## src/rtl/rolling_stats_pkg.sv

```systemverilog
// Shared widths, defaults and FSM encoding for the rolling statistics producer.
package rolling_stats_pkg;

   localparam int DEF_DATA_W = 8;
   localparam int DEF_WINDOW = 20;

   function automatic int sum_w(input int dw, input int win);
      return dw + $clog2(win);
   endfunction

   function automatic int sq_w(input int dw, input int win);
      return 2 * dw + $clog2(win);
   endfunction

   typedef enum logic [1:0] {
      IDLE,
      DIV_SUM,
      DIV_SQ,
      OUT
   } state_t;

endpackage

```

## src/rtl/rolling_stats_producer_seq_divider.sv

```systemverilog
// Restoring divider, one quotient bit per cycle; a shorter iteration count
// divides a zero-extended narrower dividend held in the low bits.
module seq_divider #(
   parameter int W    = 21,
   parameter int QW   = 16,
   parameter int DV_W = 5,
   parameter int CW   = $clog2(W + 1)
) (
   input  logic            clk,
   input  logic            i_rst_n,
   input  logic            i_abort,
   input  logic            i_start,
   input  logic [W-1:0]    i_dividend,
   input  logic [DV_W-1:0] i_divisor,
   input  logic [CW-1:0]   i_iters,
   output logic            o_busy,
   output logic            o_done,
   output logic [QW-1:0]   o_quotient
);

   logic [W-1:0]    r_dvd;
   logic [DV_W-1:0] r_rem;
   logic [DV_W-1:0] r_divisor;
   logic [QW-2:0]   r_quo;
   logic [CW-1:0]   r_cnt;
   logic            r_busy;

   logic [DV_W:0]   w_trial;
   logic            w_ge;
   logic [CW-1:0]   w_shift;

   assign w_trial    = {r_rem, r_dvd[W-1]};
   assign w_ge       = (w_trial >= {1'b0, r_divisor});
   assign w_shift    = CW'(W) - i_iters;
   assign o_quotient = {r_quo, w_ge};
   assign o_busy     = r_busy;
   assign o_done     = r_busy && (r_cnt == CW'(1));

   always_ff @(posedge clk) begin
      if (!i_rst_n) begin
         r_busy    <= 1'b0;
         r_cnt     <= '0;
         r_dvd     <= '0;
         r_rem     <= '0;
         r_divisor <= '0;
         r_quo     <= '0;
      end else if (i_abort) begin
         r_busy <= 1'b0;
         r_cnt  <= '0;
      end else if (i_start) begin
         // Align the meaningful dividend bits to the MSB end.
         r_busy    <= 1'b1;
         r_cnt     <= i_iters;
         r_dvd     <= i_dividend << w_shift;
         r_rem     <= '0;
         r_divisor <= i_divisor;
         r_quo     <= '0;
      end else if (r_busy) begin
         if (w_ge) begin
            r_rem <= DV_W'(w_trial - {1'b0, r_divisor});
         end else begin
            r_rem <= DV_W'(w_trial);
         end
         r_dvd <= {r_dvd[W-2:0], 1'b0};
         r_quo <= o_quotient[QW-2:0];
         r_cnt <= r_cnt - CW'(1);
         if (r_cnt == CW'(1)) begin
            r_busy <= 1'b0;
         end
      end
   end

endmodule

```

## src/rtl/rolling_stats_producer.sv

```systemverilog
// Windowed sum / sum-of-squares producer with mean and square-mean output.
// ROLLING_STATS_WARMUP_EN: emit statistics over the partial window during fill.
module rolling_stats_producer
   import rolling_stats_pkg::*;
#(
   parameter int DATA_W = DEF_DATA_W,
   parameter int WINDOW = DEF_WINDOW
) (
   input  logic                       clk,
   input  logic                       rst,
   input  logic                       clr,
   input  logic                       in_valid,
   output logic                       in_ready,
   input  logic [DATA_W-1:0]          in_data,
   output logic                       out_valid,
   input  logic                       out_ready,
   output logic [DATA_W-1:0]          mean,
   output logic [2*DATA_W-1:0]        sqr_mean,
   output logic [DATA_W-1:0]          current_data,
   output logic [$clog2(WINDOW+1)-1:0] fill
);

   localparam int SUM_W  = sum_w(DATA_W, WINDOW);
   localparam int SQ_W   = sq_w(DATA_W, WINDOW);
   localparam int FILL_W = $clog2(WINDOW + 1);
   localparam int PTR_W  = $clog2(WINDOW);
   localparam int CNT_W  = $clog2(SQ_W + 1);
   localparam int QW     = 2 * DATA_W;

   state_t              r_state;
   state_t              w_state_nxt;

   logic [DATA_W-1:0]   r_buf [WINDOW];
   logic [PTR_W-1:0]    r_ptr;
   logic [FILL_W-1:0]   r_fill;
   logic [SUM_W-1:0]    r_sum;
   logic [SQ_W-1:0]     r_sumsq;
   logic [DATA_W-1:0]   r_mean;
   logic [DATA_W-1:0]   r_mean_q;
   logic [QW-1:0]       r_sqr;
   logic [DATA_W-1:0]   r_cur;

   logic                w_accept;
   logic                w_full;
   logic                w_go_div;
   logic [DATA_W-1:0]   w_old;
   logic [SUM_W-1:0]    w_sum_nxt;
   logic [SQ_W-1:0]     w_sumsq_nxt;
   logic [FILL_W-1:0]   w_fill_nxt;
   logic [PTR_W-1:0]    w_ptr_nxt;
   logic [FILL_W-1:0]   w_divisor;

   logic                w_div_start;
   logic                w_div_busy;
   logic                w_div_done;
   logic [SQ_W-1:0]     w_div_dividend;
   logic [CNT_W-1:0]    w_div_iters;
   logic [QW-1:0]       w_div_quo;

   assign in_ready     = (r_state == IDLE);
   assign out_valid    = (r_state == OUT);
   assign mean         = r_mean;
   assign sqr_mean     = r_sqr;
   assign current_data = r_cur;
   assign fill         = r_fill;

   assign w_accept = in_valid && (r_state == IDLE) && !clr;
   assign w_full   = (r_fill == FILL_W'(WINDOW));
   assign w_old    = r_buf[r_ptr];

   assign w_fill_nxt = w_full ? r_fill : r_fill + FILL_W'(1);
   assign w_ptr_nxt  = (r_ptr == PTR_W'(WINDOW - 1)) ? '0
                                                     : r_ptr + PTR_W'(1);

   // Add and evict in the same edge so the sums never exceed a full window.
   assign w_sum_nxt = r_sum + SUM_W'(in_data)
                    - (w_full ? SUM_W'(w_old) : '0);
   assign w_sumsq_nxt = r_sumsq
                      + SQ_W'(in_data) * SQ_W'(in_data)
                      - (w_full ? SQ_W'(w_old) * SQ_W'(w_old) : '0);

`ifdef ROLLING_STATS_WARMUP_EN
   assign w_go_div  = 1'b1;
   assign w_divisor = (r_state == IDLE) ? w_fill_nxt : r_fill;
`else
   assign w_go_div  = (w_fill_nxt == FILL_W'(WINDOW));
   assign w_divisor = FILL_W'(WINDOW);
`endif

   assign w_div_start = (w_accept && w_go_div)
                     || (r_state == DIV_SUM && w_div_done && !clr);
   assign w_div_dividend = (r_state == IDLE) ? SQ_W'(w_sum_nxt) : r_sumsq;
   assign w_div_iters    = (r_state == IDLE) ? CNT_W'(SUM_W)
                                             : CNT_W'(SQ_W);

   seq_divider #(
      .W    (SQ_W),
      .QW   (QW),
      .DV_W (FILL_W),
      .CW   (CNT_W)
   ) u_div (
      .clk        (clk),
      .i_rst_n    (rst),
      .i_abort    (clr),
      .i_start    (w_div_start),
      .i_dividend (w_div_dividend),
      .i_divisor  (w_divisor),
      .i_iters    (w_div_iters),
      .o_busy     (w_div_busy),
      .o_done     (w_div_done),
      .o_quotient (w_div_quo)
   );

   always_ff @(posedge clk) begin
      if (!rst) begin
         r_state <= IDLE;
      end else begin
         r_state <= w_state_nxt;
      end
   end

   always_comb begin
      w_state_nxt = r_state;
      unique case (r_state)
         IDLE: begin
            if (in_valid && w_go_div) w_state_nxt = DIV_SUM;
         end
         DIV_SUM: begin
            if (w_div_busy && w_div_done) w_state_nxt = DIV_SQ;
         end
         DIV_SQ: begin
            if (w_div_busy && w_div_done) w_state_nxt = OUT;
         end
         OUT: begin
            if (out_ready) w_state_nxt = IDLE;
         end
         default: w_state_nxt = IDLE;
      endcase
      if (clr) w_state_nxt = IDLE;
   end

   always_ff @(posedge clk) begin
      if (w_accept) begin
         r_buf[r_ptr] <= in_data;
      end
   end

   always_ff @(posedge clk) begin
      if (!rst) begin
         r_ptr    <= '0;
         r_fill   <= '0;
         r_sum    <= '0;
         r_sumsq  <= '0;
         r_mean   <= '0;
         r_mean_q <= '0;
         r_sqr    <= '0;
         r_cur    <= '0;
      end else if (clr) begin
         r_ptr   <= '0;
         r_fill  <= '0;
         r_sum   <= '0;
         r_sumsq <= '0;
      end else begin
         if (w_accept) begin
            r_ptr   <= w_ptr_nxt;
            r_fill  <= w_fill_nxt;
            r_sum   <= w_sum_nxt;
            r_sumsq <= w_sumsq_nxt;
            r_cur   <= in_data;
         end
         if (r_state == DIV_SUM && w_div_done) begin
            r_mean_q <= w_div_quo[DATA_W-1:0];
         end
         // Publish both results together so the pair is always coherent.
         if (r_state == DIV_SQ && w_div_done) begin
            r_mean <= r_mean_q;
            r_sqr  <= w_div_quo;
         end
      end
   end

endmodule

```

## config.mk

```make
export PLATFORM = asap7
export DESIGN_NAME = rolling_stats_producer
export DESIGN_NICKNAME = d
export VERILOG_FILES = /design/src/rtl/rolling_stats_pkg.sv /design/src/rtl/rolling_stats_producer_seq_divider.sv /design/src/rtl/rolling_stats_producer.sv
export SDC_FILE = /design/constraint.sdc
export NUM_CORES = 1
export LEC_CHECK = 0
export BUFFER_PORTS_ARGS = -buffer_cell BUFx4_ASAP7_75t_R
export CORE_ASPECT_RATIO = 0.7
export CORE_MARGIN = 2
export CORE_UTILIZATION = 59
export CORNER = TC
export DETAILED_ROUTE_END_ITERATION = 12
export PLACE_DENSITY = 0.74
export SLEW_MARGIN = 25
export SYNTH_ARGS = -nofsm -noshare
export SYNTH_HDL_FRONTEND = slang
export SYNTH_SLANG_ARGS = --single-unit
```

## constraint.sdc

```tcl
# times in ps, capacitances in fF
create_clock -name clk -period 2040 [get_ports clk]
set_input_delay 102 -clock clk [delete_from_list [all_inputs] [get_ports clk]]
set_output_delay 102 -clock clk [all_outputs]
set_load 2 [all_outputs]
```

# Word level (Yosys, flattened, before mapping)

Memory sizes are Yosys's and may differ from the RTL's. A register that Yosys moved wholly into a read port is not among the register bits.
Cells that the tools add are included.

Add/subtract/negate cells: 9
Multipliers: 2
$lt $le $gt $ge: 1
Eq/ne operators: 11
Shift operators: 1
Muxes and demuxes: 27
Bitwise logic cells: 2
Reduce and logical (&&, ||, !) cells: 20

Operator list:

| kind                                              | number |
|---|---|
| 2-to-1 mux 21 bit                                 | 3 |
| 2-to-1 mux 5 bit                                  | 10 |
| multiplier 8 x 8 -> 16 bit                        | 2 |
| 2-to-1 mux 15 bit                                 | 2 |
| adder 21 x 16 -> 21 bit                           | 1 |
| << shifter 21 x 5 -> 21 bit                       | 1 |
| subtractor 21 x 16 -> 21 bit                      | 1 |
| 2-to-1 mux 16 bit                                 | 1 |
| == test 5 bit (second input constant)             | 3 |
| adder 13 x 8 -> 13 bit                            | 1 |
| subtractor 13 x 8 -> 13 bit                       | 1 |
| adder 5 x 1 -> 5 bit (second input constant)      | 2 |
| AND reduction 2 bit                               | 5 |
| logical AND 1 bit                                 | 9 |
| 2-to-1 mux 2 bit                                  | 4 |
| 2-to-1 mux 8 bit                                  | 1 |
| case mux 2 bit (4 select lines)                   | 1 |
| greater-or-equal comparator 6 x 5 -> 1 bit        | 1 |
| != test 2 x 1 -> 1 bit (second input constant)    | 3 |
| == test 5 x 1 -> 1 bit (second input constant)    | 1 |
| 2-to-1 mux 1 bit                                  | 5 |
| subtractor 5 x 1 -> 5 bit (second input constant) | 1 |
| subtractor 5 bit                                  | 1 |
| subtractor 5 bit (first input constant)           | 1 |
| other kinds (10)                                  | 12 |

Bits in registers: 134
Memory bits (writable): 160
Bits of input ports: 13
Logic and storage cells: 89
Memories kept: 1

Memories:

| memory | words | width | rd ports | clocked after Yosys merged registers in | wr ports | line                         | RTL |
|---|---|---|---|---|---|---|---|
| r_buf  | 20    | 8     | 1        | 1                                       | 1        | rolling_stats_producer.sv:33 | `logic [DATA_W-1:0] r_buf [WINDOW];` |

# Longest topological paths before layout

Word-level depth: 7
Depth in mapped cells: 44

# By module

Synthesis repeated with hierarchy kept, for this count alone.

Cell total of the unflattened synthesis: 2469
Area, all modules: 302.316 µm²

By module, submodules not included:

| module                 | instances | cells each | area an instance (µm²) | sequential area each (µm²) |
|---|---|---|---|---|
| rolling_stats_producer | 1         | 1993       | 242.028                | 73.192 |
| seq_divider            | 1         | 476        | 60.288                 | 15.163 |

# Least setup slack after synthesis

OpenSTA, ideal clock, no wires.

Path kind: register to register
From: register with a tool-made name
To: register r_sumsq[20]
Setup time: 20.1 ps
Data arrival time: 1451.1 ps
Data required time: 2019.9 ps
Slack: 568.8 ps
Stages on the path, launching flop included: 40
Cells stage by stage: DFFHQNx1 > BUFx6f > BUFx2 > BUFx2 > NAND2x1 > OA211x2 > OR3x1 > OA211x2 > OA31x2 > BUFx2 > NAND2x1 > AO32x1 > XNOR2x2 > FAx1 > INVx1 > FAx1 > INVx1 > FAx1 > [... 4 more ...] > FAx1 > FAx1 > INVx1 > FAx1 > INVx1 > FAx1 > MAJx2 > MAJx2 > MAJx2 > MAJx2 > MAJx2 > MAJx2 > MAJx2 > AND4x1 > AO221x1 > AO221x1 > NAND3x1 > OA211x2

RTL lines:

| item                 | line                          | RTL |
|---|---|---|
| to (signal assigned) | rolling_stats_producer.sv:168 | `r_sumsq <= w_sumsq_nxt;` |
| to (decl)            | rolling_stats_producer.sv:37  | `logic [SQ_W-1:0] r_sumsq;` |

==> reports/qor.txt <==
======================================================================================
Result of the run ....................................................... finished clean
Cell repeated most along the worst path .................................         FAx1
Buffers from clock root to sink, at most ................................            3
Number of buffer cells added on primary ports ...........................           51
Buffering stage count on the worst path with inverters included .........            5
Count of pins over their slew limit .....................................            0
Fin crit share ..........................................................       83.14%
Required time worst endpoint ............................................      2121 ps
CTS Hold Bufs ...........................................................            0
Number of buffers inserted by post-CTS setup repair .....................            0
TritonCTS clock tree ....................................................        built
Shortest clock period the worst path allows after layout ................      1696 ps
Total routing resource utilization after global routing .................       9.743%
Vias per Instance .......................................................        8.131
Syn_nets ................................................................         2325
Number of distinct library cells after synthesis ........................           48
Critical path peak fanout ...............................................           20
Count of mapped cells out of synthesis ..................................         2239
Chip Width ..............................................................     29.85 um
Internal power summed over all cells ....................................     389.4 uW
Area Overhead vs Synth ..................................................       1.511%
Kind of capture point of the worst setup path ...........................     register
Endpoint, Worst Hold ....................................................  r_buf[3][6]
Antenna viol nets, final ................................................            0
Average routed wire per standard cell ...................................     2.358 um
Layout cell share with drive strength beyond 1 ..........................       35.05%
Clock latency on the worst-skew pair ....................................        88 ps
FF/Latch Area ...........................................................  87.22 sq um
Total clock buffers created by CTS ......................................           16
Reported net switching power ............................................     205.7 uW
Worst Path Arrival ......................................................      1777 ps
Synthesized cell area ...................................................  276.0 sq um
Critical register-to-register path endpoint .............................  r_sumsq[20]
Worst hold path type .................................................... register to register
Starting DRT DRC Count ..................................................          627
Number of stages on the worst hold path .................................            1
Largest voltage drop on the vdd net .....................................   0.001630 V
Number of antenna diodes ................................................            0
Sequential area share after synthesis ...................................       31.59%
Post-route cell area ....................................................  280.2 sq um
Total routed wire length on the M2 layer ................................     2.336 mm
Final HPWL from detailed placement ......................................     3.758 mm
Sum of routed wire length over all layers ...............................     5.484 mm
Amount of wire on M3 after detailed routing .............................     2.414 mm
Proportion of power drawn by flip-flops and latches .....................        31.0%
Area taken by multi-input logic gates ...................................  162.9 sq um
Die Y-Extent ............................................................     22.10 um
Hold Crit Start .........................................................  r_buf[3][6]
Leakage power of the design .............................................    0.2643 uW
Vias ....................................................................        18912
Peak per-stage delay on the critical path ...............................       123 ps
H-tree levels ...........................................................            1
Count of endpoints failing setup in the final report ....................            0
Worst Reg2Reg Path Length in Cells ......................................           36
Combinational fraction of design power ..................................        49.3%
Post-synthesis sequential element count .................................          299
Final weighted congestion in routability-driven placement ...............       0.5937
M4 WL post-DR ...........................................................       651 um
Average size of a mapped cell ........................................... 0.1233 sq um
Via count of the first global-routing pass ..............................        16494
Post-layout utilization of the core .....................................       61.04%
Leading register cell type out of synthesis .............................     DFFHQNx1
Reg2reg setup slack .....................................................       344 ps
Max_slew headroom .......................................................       34.06%
Final total power .......................................................     595.3 uW
Ratio of total power to cell area ....................................... 2125 nW/um^2
Die ar. .................................................................  659.6 sq um
Highest-delay cell along the critical path ..............................     DFFHQNx1
Net switching share of the total power ..................................       34.56%
Count of max-cap constraint violations ..................................            0
Sink count of the clock tree ............................................          299
Max Clk Rate ............................................................    589.6 MHz
Layout Skew .............................................................     9.354 ps
Share of synthesized registers carrying an async set or reset ...........           0%
Core area ...............................................................  459.0 sq um
Clock root buffer master ................................................        BUFx8
Layout fillers ..........................................................         2363
Critical Path Source Type ...............................................     register
Synth Warn # ............................................................            1
Std cell rows ...........................................................           66
Dominant delay contributor by cell family on the critical path ..........  adder cells
GR Overflow Total .......................................................            0
Clock network power share ...............................................        19.7%
Global-route wire length before repair ..................................     8.623 mm
Boundary pin count ......................................................           52
RSZ-0062 raised after global routing ....................................           no
Total iterations of the first detailed-routing run ......................            6
Initial core utilization ................................................       60.13%
Setup TNS ...............................................................         0 ps
Largest net degree at the start of global routing .......................           85
Instance area after placement ...........................................  274.3 sq um
Drc violations ..........................................................            0
Start-to-end type of the worst setup path ............................... register to register
NumNets Final ...........................................................         2237
Actual transition at the worst max-transition pin .......................     211.0 ps
Hold Vio Cnt, Final .....................................................            0
Count of instances resized after the clock tree is built ................            0
Clock slew at the register clock pins of the worst setup and hold paths .        20 ps
======================================================================================
## worst max path at each step
stage | from | to | slack [ps] | cells past startpoint
detailed placement | register | r_sumsq[20] | 361 | 36
finish | register | r_sumsq[20] | 344 | 36
floorplan | register | r_sumsq[20] | 569 | 39
global placement | register | r_sumsq[20] | 389 | 36
CTS | register | r_sumsq[20] | 357 | 36
global route | register | r_sumsq[20] | 268 | 36
## layout by cell type, fill, tap and decap left out, types with 5 or more instances in the layout
| cell | synthesis | final |
|---|---|---|
| AOI21x1 | 24 | 24 |
| AND2x2 | 93 | 93 |
| OA211x2 | 186 | 186 |
| BUFx16f | 0 | 14 |
| XNOR2x2 | 78 | 78 |
| AO31x2 | 5 | 5 |
| AND3x1 | 68 | 68 |
| NOR2x1 | 30 | 30 |
| FAx1 | 73 | 73 |
| OA31x2 | 7 | 7 |
| OR3x1 | 94 | 94 |
| OAI22x1 | 23 | 23 |
| OAI21x1 | 17 | 17 |
| XOR2x2 | 20 | 20 |
| AO32x1 | 9 | 9 |
| DFFHQNx1 | 299 | 298 |
| INVx1 | 298 | 298 |
| AND4x1 | 9 | 9 |
| OR2x2 | 33 | 33 |
| AO221x1 | 13 | 13 |
| BUFx4 | 0 | 51 |
| BUFx2 | 158 | 5 |
| NAND3x1 | 5 | 5 |
| OA21x2 | 190 | 190 |
| NAND2x1 | 317 | 317 |
| MAJx2 | 40 | 40 |
| OR4x1 | 12 | 12 |
| AO21x1 | 91 | 91 |
| BUFx3 | 6 | 10 |
## through the flow
stage / hold WS, ps / worst slack, ps / instances
2_1_floorplan: 51.51 / 568.8 / 2239
3_3_place_gp: 52.97 / 389.1 / 2299
3_5_place_dp: 53.54 / 361.2 / 2299
4_1_cts: 53.55 / 357.1 / 2326
5_1_grt: 55.60 / 268.0 / 2326
6_report: 53.09 / 344.0 / 2326
## cell families (layout without fill, tap and decap cells)
kind of cell    Yosys count  after routing  synth area share [%]
simple gates            676            676                 21.93
fa+ha+maj               113            113                 7.301
flops                   299            299                 31.59
buf+inv                 467            388                 9.398
xor+xnor                102            102                 5.948
compound gates          582            582                 23.83
## Yosys cell counts (5+ instances only)
cell type    n  share of area [%]
AND2x2      93                2.9
AND3x1      68                2.2
AND4x1       9               0.33
AO21x1      91                2.9
AO221x1     13               0.69
AO31x2       5               0.42
AO32x1       9               0.38
AOI21x1     24                1.0
BUFx2      158                4.2
BUFx3        6               0.19
DFFHQNx1   299                 32
FAx1        73                5.4
INVx1      298                4.7
MAJx2       40                1.9
NAND2x1    317                 10
NAND3x1      5               0.29
NOR2x1      30               0.95
OA211x2    186                7.9
OA21x2     190                7.0
OA31x2       7               0.55
OAI21x1     17               0.72
OAI22x1     23                1.2
OR2x2       33                1.0
OR3x1       94                3.0
OR4x1       12               0.44
XNOR2x2     78                4.5
XOR2x2      20                1.2
## power by group through the flow
| stage | combinational, uW | clock [uW] | sequential, uW |
|---|---|---|---|
| after floorplan | 273 | 0 | 190 |
| after global placement | 289 | 0 | 191 |
| after detailed placement | 292 | 0 | 191 |
| after CTS | 293 | 118 | 185 |
| after global routing | 306 | 123 | 184 |
| final | 294 | 117 | 184 |
## layout make-up
| type | instances | area share [%] |
|---|---|---|
| Clock buffer | 24 | 2.004 |
| Clock inverter | 3 | 0.1041 |
| Inverter | 299 | 4.678 |
| Multi-Input combinational cell | 1473 | 58.13 |
| Sequential cell | 299 | 31.13 |
| Tap cell | 166 | 1.728 |
| Timing Repair Buffer | 62 | 2.222 |
## per-layer routing
| metal | global-route usage, % | vias to the layer above | share of wire [%] |
|---|---|---|---|
| M2 | 26.72 | 10515 | 43 |
| M5 | 0.9883 | 0 | 1.5 |
| M3 | 17.68 | 1243 | 44 |
| M4 | 2.098 | 86 | 12 |
| M6 | 0 | 0 | 0 |
| M1 | - | 7068 | - |
| M7 | 0 | - | 0 |
## state kept, by name (all words and copies together), names as in the netlist, named ones only
signal           count
mean                 8
r_mean_q             8
u_div.r_dvd         21
u_div.r_rem          5
r_buf              160
sqr_mean            16
u_div.r_divisor      1
u_div.r_cnt          5
current_data         8
r_state              2
fill                 5
r_sumsq             21
u_div.o_busy         1
r_ptr                5
u_div.r_quo         15
r_sum               13
Note: power is estimated with default switching activity, not from simulation.
